This run uses the ASAP7 PDK with modified .lib files. The gates' delay, capacitance and power values were changed, so the results differ from those of the original ASAP7. The other PDK files (.lef, .gds, wire RC) are unchanged.

<file path="src/rtl/mod_m_counter.sv">
// Free-running modulo-M up-counter with count enable and a combinational
// carry-out that is high while enabled at the terminal count M-1.
module mod_m_counter #(
  parameter  int M  = 10,
  localparam int CW = (M > 1) ? $clog2(M) : 1
) (
  input  logic          clk,
  input  logic          rst,
  input  logic          en,
  output logic [CW-1:0] cnt,
  output logic          co
);

  localparam logic [CW-1:0] LAST = CW'(M - 1);

  logic [CW-1:0] cnt_q, cnt_d;
  logic          at_last;

  // ">=" rather than "==" so any out-of-range value also reloads 0.
  // For M=1 this is always true, which pins cnt at 0.
  assign at_last = (cnt_q >= LAST);

  // NOTE: every variable written in always_comb gets a default first; a path
  // that leaves it unassigned would infer a latch.
  always_comb begin
    cnt_d = cnt_q;
    if (en) begin
      cnt_d = at_last ? '0 : cnt_q + CW'(1);
    end
  end

  // rst is active-low despite its name.
  // NOTE: sequential state uses non-blocking assignments so every flop
  // samples pre-edge values, independent of process evaluation order.
  always_ff @(posedge clk or negedge rst) begin
    if (!rst) begin
      cnt_q <= '0;
    end else begin
      cnt_q <= cnt_d;
    end
  end

  assign cnt = cnt_q;
  assign co  = en && (cnt_q == LAST);

endmodule

</file>
<file path="config.mk">
export PLATFORM = asap7
export DESIGN_NAME = mod_m_counter
export DESIGN_NICKNAME = d
export VERILOG_FILES = /design/src/rtl/mod_m_counter.sv
export SDC_FILE = /design/constraint.sdc
export NUM_CORES = 1
export LEC_CHECK = 0
export BC_NLDM_LIB_FILES = /design/modified/asap7sc7p5t_AO_RVT_FF_nldm_211120.lib /design/modified/asap7sc7p5t_INVBUF_RVT_FF_nldm_220122.lib /design/modified/asap7sc7p5t_OA_RVT_FF_nldm_211120.lib /design/modified/asap7sc7p5t_SIMPLE_RVT_FF_nldm_211120.lib /design/modified/asap7sc7p5t_SEQ_RVT_FF_nldm_220123.lib
export BUFFER_PORTS_ARGS = -buffer_cell BUFx2_ASAP7_75t_R
export CORE_AREA = 1.5 1.5 5.6 5.8
export CORNER = BC
export CTS_CLUSTER_SIZE = 40
export DETAILED_ROUTE_END_ITERATION = 8
export DIE_AREA = 0 0 7.1 7.3
export SLEW_MARGIN = 25
export SYNTH_ARGS = -nofsm -noshare
export SYNTH_HDL_FRONTEND = slang
export SYNTH_SLANG_ARGS = --single-unit
</file>
<file path="constraint.sdc">
# times in ps, capacitances in fF
create_clock -name clk -period 180 [get_ports clk]
set_input_delay 36 -clock clk [delete_from_list [all_inputs] [get_ports clk]]
set_output_delay 36 -clock clk [all_outputs]
set_load 5 [all_outputs]
</file>
<file path="asap7_excerpts/config.mk">
# Excerpt of asap7/config.mk
# The design's config.mk overrides what is set with ?=.
export DONT_USE_CELLS          = *x1p*_ASAP7* *xp*_ASAP7*
export DONT_USE_CELLS          += SDF* ICG*
export IO_PLACER_H             ?= M4
export IO_PLACER_V             ?= M5
export MIN_ROUTING_LAYER       ?= M2
export MIN_CLK_ROUTING_LAYER   ?= M4
export MAX_ROUTING_LAYER       ?= M7
</file>
<file path="asap7_excerpts/tech.lef">
# Excerpt of asap7/lef/asap7_tech_1x_201209.lef
LAYER M2
  TYPE ROUTING ;
  DIRECTION HORIZONTAL ;
  WIDTH 0.018 ;
  PITCH 0.045 0.036 ;
END M2
LAYER M3
  TYPE ROUTING ;
  DIRECTION VERTICAL ;
  PITCH 0.036 ;
  WIDTH 0.018 ;
END M3
LAYER M4
  TYPE ROUTING ;
  DIRECTION HORIZONTAL ;
  PITCH 0.048 ;
  WIDTH 0.024 ;
END M4
LAYER M5
  TYPE ROUTING ;
  DIRECTION VERTICAL ;
  PITCH 0.048 ;
  WIDTH 0.024 ;
END M5
LAYER M6
  TYPE ROUTING ;
  DIRECTION HORIZONTAL ;
  PITCH 0.064 ;
  WIDTH 0.032 ;
END M6
LAYER M7
  TYPE ROUTING ;
  DIRECTION VERTICAL ;
  PITCH 0.064 ;
  WIDTH 0.032 ;
  TYPE ROUTING ;
  DIRECTION VERTICAL ;
END M7
# Excerpt of asap7/lef/asap7sc7p5t_28_R_1x_220121a.lef
SITE asap7sc7p5t
  CLASS CORE ;
  SIZE 0.054 BY 0.270 ;
END asap7sc7p5t
</file>
<file path="asap7_excerpts/setRC.tcl">
# Excerpt of asap7/setRC.tcl
# kohm/um and fF/um, for estimates until the routed wires are extracted.
set_layer_rc -layer M2 -resistance 4.62311E-02 -capacitance 1.84542E-01
set_layer_rc -layer M3 -resistance 3.63251E-02 -capacitance 1.53955E-01
set_layer_rc -layer M4 -resistance 2.03083E-02 -capacitance 1.89434E-01
set_layer_rc -layer M5 -resistance 1.93005E-02 -capacitance 1.71593E-01
set_layer_rc -layer M6 -resistance 1.18619E-02 -capacitance 1.76146E-01
set_layer_rc -layer M7 -resistance 1.25311E-02 -capacitance 1.47030E-01
set_wire_rc -signal -resistance 3.23151E-02 -capacitance 1.73323E-01
set_wire_rc -clock -resistance 5.13971E-02 -capacitance 1.44549E-01
</file>
<file path="asap7_excerpts/modified/cells.lib">
/* modified .lib: these are not the original PDK's values */
/* An excerpt, not the whole library; the values are the modified ones that the flow read. Cells:
   for some kinds of gate, the type with the most total area after synthesis of the first run. It
   also covers part of the worst setup path after synthesis of the first run. Some of that path's
   arcs have their delay table, with only the index points near the path's slews and loads. Further
   tables are examples, with their first few index points only. All files have the units and
   conditions of the first. Everything else is left out. */
/* /design/modified/asap7sc7p5t_AO_RVT_FF_nldm_211120.lib (modified) */
library (asap7sc7p5t_AO_RVT_FF_nldm_211120) {
  delay_model : table_lookup;
  capacitive_load_unit (1,ff);
  leakage_power_unit : "1pW";
  time_unit : "1ps";
  voltage_unit : "1V";
  nom_voltage : 0.77;
  lu_table_template (delay_template_7x7_x1) {
    variable_1 : input_net_transition;
    variable_2 : total_output_net_capacitance;
  }
  power_lut_template (power_template_7x7_x1) {
    variable_1 : input_transition_time;
    variable_2 : total_output_net_capacitance;
  }
  cell (AO21x1_ASAP7_75t_R) {
    area : 0.08748;
    leakage_power () {
      value : 138.606;
    }
    pin (Y) {
      direction : output;
      function : "(A1 * A2) + (B)";
      timing () {
        related_pin : "A1";
        timing_sense : positive_unate;
        timing_type : combinational;
        cell_rise (delay_template_7x7_x1) {
          index_1 ("5, 10, 20");
          index_2 ("0.72, 1.44");
          values ( \
            "11.075, 13.118", \
            "11.8635, 13.91", \
            "13.1692, 15.253" \
          );
        }
      }
      internal_power () {
        related_pin : "B";
        when : "(!A1 * !A2)";
        rise_power (power_template_7x7_x1) {
          index_1 ("5, 10");
          index_2 ("0.72, 1.44");
          values ( \
            "0.156949, 0.164333", \
            "0.149413, 0.155489" \
          );
        }
      }
    }
    pin (A1) {
      direction : input;
      capacitance : 0.601408;
    }
    pin (A2) {
      direction : input;
      capacitance : 0.615148;
    }
    pin (B) {
      direction : input;
      capacitance : 0.615429;
    }
  }
}
/* /design/modified/asap7sc7p5t_INVBUF_RVT_FF_nldm_220122.lib (modified) */
library (asap7sc7p5t_INVBUF_RVT_FF_nldm_211120) {
  lu_table_template (delay_template_7x7_x1) {
    variable_1 : input_net_transition;
    variable_2 : total_output_net_capacitance;
  }
  cell (BUFx3_ASAP7_75t_R) {
    area : 0.08748;
    leakage_power () {
      value : 234.837;
    }
    pin (Y) {
      direction : output;
      function : "A";
      timing () {
        related_pin : "A";
        timing_sense : positive_unate;
        timing_type : combinational;
        cell_rise (delay_template_7x7_x1) {
          index_1 ("5, 10");
          index_2 ("1.44, 2.88");
          values ( \
            "12.527, 14.3324", \
            "14.178, 15.9598" \
          );
        }
      }
    }
    pin (A) {
      direction : input;
      capacitance : 0.679643;
    }
  }
  cell (INVx1_ASAP7_75t_R) {
    area : 0.04374;
    leakage_power () {
      value : 67.1894;
    }
    pin (Y) {
      direction : output;
      function : "!A";
      timing () {
        related_pin : "A";
        timing_sense : negative_unate;
        timing_type : combinational;
        cell_rise (delay_template_7x7_x1) {
          index_1 ("40, 80");
          index_2 ("5.76, 11.52, 23.04");
          values ( \
            "26.6295, 39.9162, 66.1568", \
            "35.8469, 51.9333, 78.2665" \
          );
        }
      }
    }
    pin (A) {
      direction : input;
      capacitance : 0.74525;
    }
  }
}
/* /design/modified/asap7sc7p5t_OA_RVT_FF_nldm_211120.lib (modified) */
library (asap7sc7p5t_OA_RVT_FF_nldm_211120) {
  lu_table_template (delay_template_7x7_x1) {
    variable_1 : input_net_transition;
    variable_2 : total_output_net_capacitance;
  }
  cell (OA211x2_ASAP7_75t_R) {
    area : 0.11664;
    leakage_power () {
      value : 185.68;
    }
    pin (Y) {
      direction : output;
      function : "(A1 * B * C) + (A2 * B * C)";
      timing () {
        related_pin : "A1";
        timing_sense : positive_unate;
        timing_type : combinational;
        cell_rise (delay_template_7x7_x1) {
          index_1 ("5, 10, 20");
          index_2 ("1.44, 2.88");
          values ( \
            "29.2321, 33.5877", \
            "31.3758, 35.5869", \
            "35.5033, 39.8166" \
          );
        }
      }
    }
    pin (A1) {
      direction : input;
      capacitance : 0.627753;
    }
    pin (A2) {
      direction : input;
      capacitance : 0.661686;
    }
    pin (B) {
      direction : input;
      capacitance : 0.50694;
    }
    pin (C) {
      direction : input;
      capacitance : 0.518823;
    }
  }
}
/* /design/modified/asap7sc7p5t_SIMPLE_RVT_FF_nldm_211120.lib (modified) */
library (asap7sc7p5t_SIMPLE_RVT_FF_nldm_250407) {
  lu_table_template (delay_template_7x7) {
    variable_1 : input_net_transition;
    variable_2 : total_output_net_capacitance;
  }
  power_lut_template (power_template_7x7) {
    variable_1 : input_transition_time;
    variable_2 : total_output_net_capacitance;
  }
  cell (AND3x1_ASAP7_75t_R) {
    area : 0.08748;
    cell_leakage_power : 75.4443;
    leakage_power () {
      value : 75.4443;
    }
    pin (Y) {
      direction : output;
      function : "(A * B * C)";
      internal_power () {
        related_pin : "C";
        rise_power (power_template_7x7) {
          index_1 ("5, 10");
          index_2 ("0.72, 1.44");
          values ( \
            "0.467141, 0.479827", \
            "0.453367, 0.465916" \
          );
        }
      }
    }
    pin (A) {
      direction : input;
      capacitance : 0.810119;
    }
    pin (B) {
      direction : input;
      capacitance : 0.759434;
    }
    pin (C) {
      direction : input;
      capacitance : 0.800317;
    }
  }
  cell (AND5x1_ASAP7_75t_R) {
    area : 0.11664;
    pin (Y) {
      direction : output;
      function : "(A * B * C * D * E)";
      timing () {
        related_pin : "A";
        timing_sense : positive_unate;
        timing_type : combinational;
        cell_rise (delay_template_7x7) {
          index_1 ("40, 80");
          index_2 ("5.76, 11.52");
          values ( \
            "57.3569, 77.0225", \
            "64.0949, 84.1393" \
          );
        }
      }
    }
    pin (A) {
      direction : input;
      capacitance : 0.701568;
    }
    pin (B) {
      direction : input;
      capacitance : 0.646088;
    }
    pin (C) {
      direction : input;
      capacitance : 0.644336;
    }
    pin (D) {
      direction : input;
      capacitance : 0.643937;
    }
    pin (E) {
      direction : input;
      capacitance : 0.694902;
    }
  }
  cell (NOR2x1_ASAP7_75t_R) {
    area : 0.08748;
    cell_leakage_power : 97.2505;
    leakage_power () {
      value : 97.2505;
    }
    pin (Y) {
      direction : output;
      function : "(!A * !B)";
      timing () {
        related_pin : "A";
        timing_sense : negative_unate;
        timing_type : combinational;
        cell_rise (delay_template_7x7) {
          index_1 ("5, 10, 20");
          index_2 ("0.72, 1.44");
          values ( \
            "6.93307, 8.86336", \
            "8.1784, 10.1703", \
            "9.78279, 12.1577" \
          );
        }
      }
    }
    pin (A) {
      direction : input;
      capacitance : 1.24196;
    }
    pin (B) {
      direction : input;
      capacitance : 1.25878;
    }
  }
  cell (OR3x2_ASAP7_75t_R) {
    area : 0.10206;
    cell_leakage_power : 195.864;
    leakage_power () {
      value : 195.864;
    }
    pin (Y) {
      direction : output;
      function : "(A) + (B) + (C)";
      timing () {
        related_pin : "A";
        timing_sense : positive_unate;
        timing_type : combinational;
        cell_rise (delay_template_7x7) {
          index_1 ("5, 10, 20");
          index_2 ("1.44, 2.88, 5.76");
          values ( \
            "11.3397, 13.528, 17.4761", \
            "12.8448, 15.0308, 18.988", \
            "15.2537, 17.4709, 21.4449" \
          );
        }
      }
    }
    pin (A) {
      direction : input;
      capacitance : 0.798577;
    }
    pin (B) {
      direction : input;
      capacitance : 0.748023;
    }
    pin (C) {
      direction : input;
      capacitance : 0.784958;
    }
  }
  cell (TIEHIx1_ASAP7_75t_R) {
    area : 0.04374;
    cell_leakage_power : 1.29727;
    leakage_power () {
      value : 1.29727;
    }
    pin (H) {
      direction : output;
      function : "1";
    }
  }
}
/* /design/modified/asap7sc7p5t_SEQ_RVT_FF_nldm_220123.lib (modified) */
library (asap7sc7p5t_SEQ_RVT_FF_nldm_220123) {
  lu_table_template (delay_template_7x7) {
    variable_1 : input_net_transition;
    variable_2 : total_output_net_capacitance;
  }
  power_lut_template (passive_power_template_7x1) {
    variable_1 : input_transition_time;
  }
  cell (DFFASRHQNx1_ASAP7_75t_R) {
    area : 0.37908;
    leakage_power () {
      value : 381.342;
    }
    pin (QN) {
      direction : output;
      function : "IQN";
      timing () {
        related_pin : "CLK";
        timing_sense : non_unate;
        timing_type : rising_edge;
        cell_fall (delay_template_7x7) {
          index_1 ("5, 10");
          index_2 ("2.88, 5.76");
          values ( \
            "56.1079, 67.6679", \
            "57.9534, 69.5099" \
          );
        }
      }
    }
    pin (CLK) {
      direction : input;
      capacitance : 0.483026;
      internal_power () {
        when : "(!D * !RESETN * !SETN * !QN)";
        rise_power (passive_power_template_7x1) {
          index_1 ("5, 10, 20");
          values ( \
            "0.30105, 0.296694, 0.292475" \
          );
        }
      }
    }
    pin (D) {
      direction : input;
      capacitance : 0.598492;
    }
    pin (RESETN) {
      direction : input;
      capacitance : 0.770793;
    }
    pin (SETN) {
      direction : input;
      capacitance : 1.11788;
    }
    ff (IQN,IQNN) {
      clear : "!SETN";
      clocked_on : "CLK";
      next_state : "!D";
      preset : "!RESETN";
    }
  }
}
</file>
The following results are with the modified .lib, not the original.
Use of the excerpt's cells after synthesis of the first run
Instances and area
  DFFASRHQNx1: number 4, area of all instances 1.516 um2
  AND3x1: number 4, area of all instances 0.350 um2
  AO21x1: number 3, area of all instances 0.262 um2
  NOR2x1: number 3, area of all instances 0.262 um2
  INVx1: number 4, area of all instances 0.175 um2
  AND5x1: number 1, area of all instances 0.117 um2
  OA211x2: number 1, area of all instances 0.117 um2
  OR3x2: number 1, area of all instances 0.102 um2
  BUFx3: number 1, area of all instances 0.087 um2
  TIEHIx1: number 1, area of all instances 0.044 um2
  other types (6): number 6, area of all instances 0.569 um2
  total: number 29, area of all instances 3.601 um2

Cell delays on the worst setup path before layout of the first run
No wires, ideal clock.
Launch
  path type: flip-flop to output port
  launch clock arrival: 0.0 ps
Arcs
  DFFASRHQNx1: timing arc CLK->QN, edges rise->fall, input slew 0.0 ps, load 5.05 fF, cell delay 63.0 ps
  INVx1: timing arc A->Y, edges fall->rise, input slew 44.5 ps, load 7.11 fF, cell delay 30.9 ps
  AND5x1: timing arc A->Y, edges rise->rise, input slew 43.3 ps, load 5.00 fF, cell delay 55.3 ps
At the end point
  arrival: 149.1 ps
  data required time: 144.0 ps
  slack: -5.1 ps

The following results are with the modified .lib, not the original.
==> run_results.csv, run 1 <==
group,metric,value,unit
run_status,status,"finished, violations left",
run_status,violations,"setup timing",
final_layout,area_growth,64.0,%
synth,ys_seq_elements,4,
power,leakage,5.10,nW
worst_setup_path,max_stage_delay,57,ps
sta,hold_viol_final,0,
grt,grt_util_all_layers,2.27,%
sta,hold_slack,13.0,ps
sta,maxSlewHeadroom,89.1,%
final_layout,largest_reg_flops,4,
final_layout,antenna_cells,0,
sta,fin_setup_tns,-2.21,ps
synth,synthesis.area,3.60,um2
synth,synth.distinct_cells,16,
clock_network,cts_buffer_depth,2,
drt,dr.pass1.iters,2,
placement,hpwl,67.7,um
worst_setup_path,arrival,146,ps
placement,place_congestion,0.467,
drt,wl_per_cell,1.00,um
placement,dp.cells,72,
power,sw_frac_of_total,41.4,%
drt,drc,0,
grt,grt_max_degree,8,
min_path,min_path_type,"in2async",
grt,grt_overflow,0,
synth,yosys_warnings,1,
grt,grt_pass1_vias,312,
drt,routed_wl,78,um
die,die_y,7.30,um
sta,min_period,182,ps
synth,synthFlopType,"DFFASRHQNx1",
sta,clock_skew,0.745,ps
final_layout,final_common_cell,"BUFx2",
sta,rsz0062_at_grt,"true",
die,initial_utilization,22.0,%
clock_network,ctsRootBufferMaster,"BUFx2",
worst_setup_path,cp_data_required_time,144,ps
clock_network,cts.reportedPaths.clkPinSlew,7,ps
synth,synthArstFlopShare,100,%
final_layout,fin_util,36.0,%
clock_network,cts_htree_levels,1,
power,power_frac_seq,21.0,%
drt,ant_nets,0,
die,die-area,51.8,um2
sta,period_share,101,%
clock_network,clock-sinks,4,
synth,seq_area_frac_synth,42.1,%
drt,drtIter0Drc,1,
clock_network,cts_tree,"built",
worst_setup_path,cp_max_fo,3,
sta,setup_viol,1,
final_layout,fin_nets,53,
final_layout,layout.cells.non_filler,78,
clock_network,clk_latency,27,ps
die,core.rowCount,15,
die,io_pins,8,
final_layout,final_cell_mix,"10 x BUFx2, 8 x BUFx3, 4 x AND3x1, 4 x DFFASRHQNx1, 4 x TIEHIx1",
flow_run,drv_cap,0,
worst_setup_path,path_class,"reg2out",
placement,io_buffers,7,
sta,fin_ws,-2.21,ps
sta,max_freq,5.49,GHz
die,core_area,16.4,um2
clock_network,cts_made_buffers,3,
sta,slew_viol_final,0,
power,comb_power_share,67.9,%
power,power.internal,0.000179,W
drt,vias_per_cell,4.10,
worst_setup_path,endpoint_kind,"output pin",
sta,tightest_slew,34.8,ps
final_layout,drive_above_1_share,52.1,%
power,pwr_density_cell,51800,mW/mm2
power,p_total,0.000306,W
power,p_switching,0.000127,W
power,power_frac_clock,11.0,%
worst_setup_path,worstPathCellList,"INVx2 > AND5x1 > BUFx3",
synth,avgSynthCellArea,0.124,um2
grt,grt_pass1_wl,133,um
worst_setup_path,slowest_stage,"DFFASRHQNx1",
power,irDropWorstVdd,0.00649,V
drt,vias,320,
die,die_w,7.10,um
synth,syn_inst,29,
worst_setup_path,start_kind,"flop",
area by class of cell:
class	instances	area (um2)
sequential	4	1.52
tap	30	0.875
fill	88	10.5
timing repair buffer	15	1.21
multi-input combinational	17	1.62
tie	4	0.175
inverter	5	0.292
clock buffer	3	0.219
final timing paths:
check                          to    from  cells after the start  slack (ps)
max                            co  cnt[3]                      3          -2
min                        cnt[2]     rst                      2          13
max reg2reg                cnt[2]  cnt[0]                      4          28
min reg2reg                cnt[0]  cnt[0]                      3          71
max in group asynchronous  cnt[0]     rst                      2         155
min in group clk           cnt[0]      en                      4          45
through the flow:
stage          cell area, um2  worst slack, ps
2_1_floorplan            3.76             5.00
3_3_place_gp             5.42             19.9
3_5_place_dp             5.42             20.5
4_1_cts                  5.83            -2.53
5_1_grt                  5.90            -5.96
6_report                 5.90            -2.21
critical path, delay by kind of cell (launching register included):
family | cells | cell delay [ps]
buf+inv | 2 | 29
flops | 1 | 57
simple gates | 1 | 32
layer usage:
layer	vias up	track usage, %	routed length, um
M2	162	4.21	31
M4	7	0.811	6
M7	-	0	0
M3	19	3.53	33
M6	0	0	0
M1	132	-	-
M5	0	2.88	7
logic make-up after synthesis:
logic type	after synthesis	synth area share, %
AO/OA/AOI/OAI	5	13.4
buffers and inverters	7	11.7
flip-flops	4	42.1
other	1	1.21
AND/OR/NAND/NOR	12	31.6
synthesized netlist by cell type (3+ instances only):
master	instances	area share, %
DFFASRHQNx1	4	42
AND3x1	4	9.7
AO21x1	3	7.3
INVx1	4	4.9
NOR2x1	3	7.3
power by group through the flow:
stage	Combinational [W]	Clock [W]	Sequential (W)
2_1_floorplan	0.000136	0	0.0000797
3_3_place_gp	0.000198	0	0.0000652
3_5_place_dp	0.000198	0	0.0000651
4_1_cts	0.000209	0.0000341	0.0000647
5_1_grt	0.000216	0.0000367	0.0000655
6_report	0.000208	0.0000337	0.0000643
timing repair:
action | in CTS | in global routing
setup buffers | 2 | 0
hold buffers | 0 | 1
endpoints found under the setup margin | 1 | 1
endpoints found under the hold margin | 0 | 4
pin swaps | 1 | 0
resized for setup | 1 | 0
Note: power is estimated with default switching activity, not from simulation.
==> inputs of run 2 (changes only) <==
- GPL_TIMING_DRIVEN: default -> 0
The following results are with the modified .lib, not the original.
==> run_results.csv, run 2 (synthesis gave the netlist of run 1 again) <==
group,metric,value,unit
worst_setup_path,arrival,146,ps
placement,hpwl,56.5,um
flow_run,drv_cap,0,
min_path,min_path_type,"in2async",
sta,maxSlewHeadroom,90.3,%
worst_setup_path,start_kind,"flop",
grt,grt_pass1_vias,306,
clock_network,cts_htree_levels,1,
worst_setup_path,r2r_cells,5,
drt,wl_per_cell,1.04,um
sta,max_freq,5.50,GHz
placement,io_buffers,6,
worst_setup_path,rr_startpoint,"cnt[1]",
drt,routed_wl,82,um
die,core_area,16.4,um2
final_layout,final_cell_mix,"11 x BUFx3, 8 x BUFx2, 4 x AND3x1, 4 x DFFASRHQNx1, 4 x TIEHIx1",
die,initial_utilization,22.0,%
sta,slew_viol_final,0,
worst_setup_path,cp_max_fo,2,
sta,tightest_slew,31.1,ps
drt,wl_m4,6,um
drt,ant_nets,0,
sta,period_share,101,%
grt,grt_pass1_wl,135,um
run_status,violations,"setup timing",
worst_setup_path,crit_family,"flip-flops",
drt,route.m3.wl,35,um
grt,grt_max_degree,9,
clock_network,cts_made_buffers,3,
drt,vias_per_cell,4.08,
grt,grt_overflow,0,
worst_setup_path,cp_num_buf_inv,2,
sta,min_period,182,ps
clock_network,ctsRootBufferMaster,"BUFx2",
worst_setup_path,path_class,"reg2out",
worst_setup_path,slowest_stage,"DFFASRHQNx1",
sta,setup_viol,1,
die,die_w,7.10,um
worst_setup_path,max_stage_delay,55,ps
clock_network,clock-sinks,4,
final_layout,final_common_cell,"BUFx3",
worst_setup_path,worstPathCellList,"INVx2 > AND5x1 > BUFx3",
final_layout,num-fill-cells,105,
worst_setup_path,endpoint_kind,"output pin",
worst_setup_path,cp.depth,3,
sta,fin_ws,-1.81,ps
final_layout,antenna_cells,0,
clock_network,clk_latency,27,ps
die,io_pins,8,
run_status,status,"finished, violations left",
clock_network,cts_tree,"built",
placement,preCtsSetupSlack,0.470,ps
worst_setup_path,crit_path_start,"cnt[3]",
power,irDropWorstVdd,0.00906,V
drt,wl_m2,33,um
sta,rsz0062_at_grt,"true",
power,p_total,0.000323,W
drt,drc,0,
drt,drtIter0Drc,10,
drt,dr.pass1.iters,3,
drt,vias,322,
clock_network,cts_buffer_depth,2,
power,pwr_density_cell,53700,mW/mm2
worst_setup_path,cp_data_required_time,144,ps
final_layout,largest_reg_flops,4,
placement,place_congestion,0.458,
power,leakage,5.34,nW
clock_network,cts.reportedPaths.clkPinSlew,8,ps
sta,clock_skew,1.07,ps
final_layout,drive_above_1_share,53.1,%
final_layout,fin_util,36.7,%
final_layout,area_growth,67.2,%
grt,grt_util_all_layers,2.35,%
die,die-area,51.8,um2
die,die_y,7.30,um
final_layout,fin_nets,54,
die,core.rowCount,15,
sta,hold_viol_final,0,
[run 2: worst paths after layout]
check	end	slack, ps
worst max-delay path	co	-2
max in group asynchronous	cnt[3]	156
worst min-delay path	cnt[0]	12
worst max register to register	cnt[3]	23
worst min register to register	cnt[0]	72
min in group clk	cnt[0]	35
[run 2: where the power goes]
group	total [W]	switching, W	internal (W)
clock network	0.0000345	0.0000128	0.0000216
logic	0.000226	0.000107	0.000118
registers	0.0000630	0.0000116	0.0000514
total	0.000323	0.000132	0.000192
[run 2: layout make-up]
class,count,area [um2],share of cell area [%]
sequential,4,1.52,25.2
buffer,2,0.160,2.66
timing repair buffer,14,1.17,19.4
tie,4,0.175,2.91
tap,30,0.875,14.5
clock buffer,3,0.219,3.63
multi-input combinational,17,1.62,26.9
inverter,5,0.292,4.84
[run 2: timing repair]
item / 4_1_cts / 5_1_grt
hold endpoints to repair: 2 / 0
gates resized for setup: 1 / 2
hold buffers: 1 / 0
setup buffers: 6 / 1
endpoints found under the setup margin: 1 / 2
cloned: 0 / 0
[run 2: routing by layer]
metal / part of all wire, % / GRT usage (%) / vias to the layer above
M4: 7.3 / 0.649 / 7
M6: 0 / 0 / 0
M1: - / - / 134
M2: 40 / 4.50 / 164
M7: 0 / 0 / -
M5: 8.5 / 2.97 / 0
M3: 43 / 3.72 / 17
[run 2: metrics by stage]
step	TNS, ps	area (um2)	hold slack (ps)	instances
finish	-1.81	6.02	11.7	79
global route	-7.46	6.02	10.3	79
CTS	-2.64	5.90	11.8	78
detailed placement	0	5.07	31.9	68
global placement	0	5.07	32.2	68
floorplan	0	3.76	15.7	32
==> inputs of run 3 (changes only) <==
- CTS_BUF_LIST: default -> BUFx4_ASAP7_75t_R
The following results are with the modified .lib, not the original.
==> run_results.csv, run 3 (synthesis gave the netlist of run 1 again) <==
group,metric,value,unit
sta,max_freq,5.24,GHz
sta,period_share,106,%
drt,vias_per_cell,4.10,
drt,ant_nets,0,
drt,drc,0,
clock_network,cts_tree,"built",
final_layout,final_cell_mix,"11 x BUFx3, 5 x BUFx2, 4 x AND3x1, 4 x DFFASRHQNx1, 4 x TIEHIx1",
die,io_pins,8,
drt,vias,336,
sta,setup_viol,1,
grt,grt_max_degree,9,
sta,rsz0062_at_grt,"true",
sta,fin_ws,-10.7,ps
placement,hpwl,56.5,um
die,core_area,16.4,um2
run_status,status,"finished, violations left",
grt,grt_pass1_wl,137,um
power,irDropWorstVdd,0.0101,V
clock_network,cts_htree_levels,1,
final_layout,seqCellArea,1.52,um2
final_layout,num-fill-cells,107,
final_layout,multi_input_area,1.62,um2
die,die-area,51.8,um2
power,pwr_density_cell,57200,mW/mm2
grt,grt_util_all_layers,2.34,%
worst_setup_path,max_stage_delay,46,ps
clock_network,cts.reportedPaths.clkPinSlew,8,ps
sta,clock_skew,0.540,ps
worst_setup_path,worstPathCellList,"BUFx3 > AND5x1 > BUFx3",
worst_setup_path,endpoint_kind,"output pin",
sta,maxSlewHeadroom,90.3,%
sta,hold_viol_final,0,
placement,io_buffers,6,
die,die_w,7.10,um
grt,grt_overflow,0,
worst_setup_path,slowest_stage,"DFFASRHQNx1",
final_layout,fin_util,39.9,%
worst_setup_path,path_class,"reg2out",
placement,preCtsSetupSlack,0.470,ps
final_layout,fin_nets,57,
die,initial_utilization,22.0,%
min_path,min_path_type,"in2async",
die,die_y,7.30,um
final_layout,area_growth,81.8,%
power,leakage,6.28,nW
worst_setup_path,crit_top_cell,"BUFx3",
final_layout,final_common_cell,"BUFx3",
worst_setup_path,arrival,155,ps
clock_network,cts_buffer_depth,2,
sta,fin_setup_tns,-10.7,ps
final_layout,drive_above_1_share,55.8,%
clock_network,clk_latency,36,ps
flow_run,drv_cap,0,
sta,hold_slack,3.29,ps
worst_setup_path,cp_data_required_time,144,ps
sta,slew_viol_final,0,
clock_network,cts_made_buffers,3,
drt,drtIter0Drc,1,
run_status,violations,"setup timing",
sta,tightest_slew,31.1,ps
final_layout,largest_reg_flops,4,
placement,place_congestion,0.458,
grt,grt_pass1_vias,320,
drt,dr.pass1.iters,2,
clock_network,clock-sinks,4,
worst_setup_path,start_kind,"flop",
final_layout,antenna_cells,0,
worst_setup_path,cp_max_fo,2,
sta,min_period,191,ps
drt,wl_per_cell,1.06,um
die,core.rowCount,15,
drt,routed_wl,87,um
clock_network,ctsRootBufferMaster,"BUFx4",
==> run 3: power by group <==
part / internal (W) / switching [W]
clock: 0.0000390 / 0.0000128
combinational: 0.000145 / 0.000114
sequential: 0.0000514 / 0.0000115
==> run 3: worst paths after layout <==
path | from | endpoint | slack, ps | cells past startpoint
setup / recovery | cnt[1] | co | -11 | 3
hold / removal | rst | cnt[0] | 3 | 2
setup reg to reg | cnt[1] | cnt[3] | 11 | 6
hold reg to reg | cnt[0] | cnt[0] | 72 | 3
max in group asynchronous | rst | cnt[3] | 165 | 2
min in group clk | en | cnt[0] | 27 | 3
==> run 3: per-layer routing <==
layer  routed length (um)  track usage (%)  vias up
M1                      -                -      140
M2                     36             4.50      180
M3                     41             3.85       10
M4                      4            0.649        6
M5                      5             2.71        0
M6                      0                0        0
M7                      0                0        -
==> run 3: repair_timing <==
action / 4_1_cts / 5_1_grt
endpoints found under the hold margin: 4 / 0
hold buffers: 1 / 0
setup buffers: 6 / 4
pin swaps: 0 / 0
gates resized for setup: 3 / 6
setup endpoints to repair: 2 / 3
==> run 3: cell type report <==
| type | instances | area share, % |
|---|---|---|
| sequential | 4 | 23.2 |
| tie | 4 | 2.67 |
| buffer | 2 | 2.45 |
| tap | 30 | 13.4 |
| clock buffer | 3 | 4.68 |
| multi-input combinational | 17 | 24.7 |
| inverter | 5 | 4.45 |
| timing repair buffer | 17 | 24.5 |
==> run 3: through the flow <==
step / cells / power, W / cell area, um2
6_report: 82 / 0.000375 / 6.55
2_1_floorplan: 32 / 0.000216 / 3.76
3_5_place_dp: 68 / 0.000246 / 5.07
3_3_place_gp: 68 / 0.000246 / 5.07
5_1_grt: 82 / 0.000388 / 6.55
4_1_cts: 78 / 0.000337 / 6.04
==> run 3: worst max-delay path: cells and delay by family, from the launching register on <==
| family | cells | cell delay [ps] |
|---|---|---|
| and+or+nand+nor | 1 | 36 |
| buffers and inverters | 2 | 37 |
| DFF | 1 | 46 |
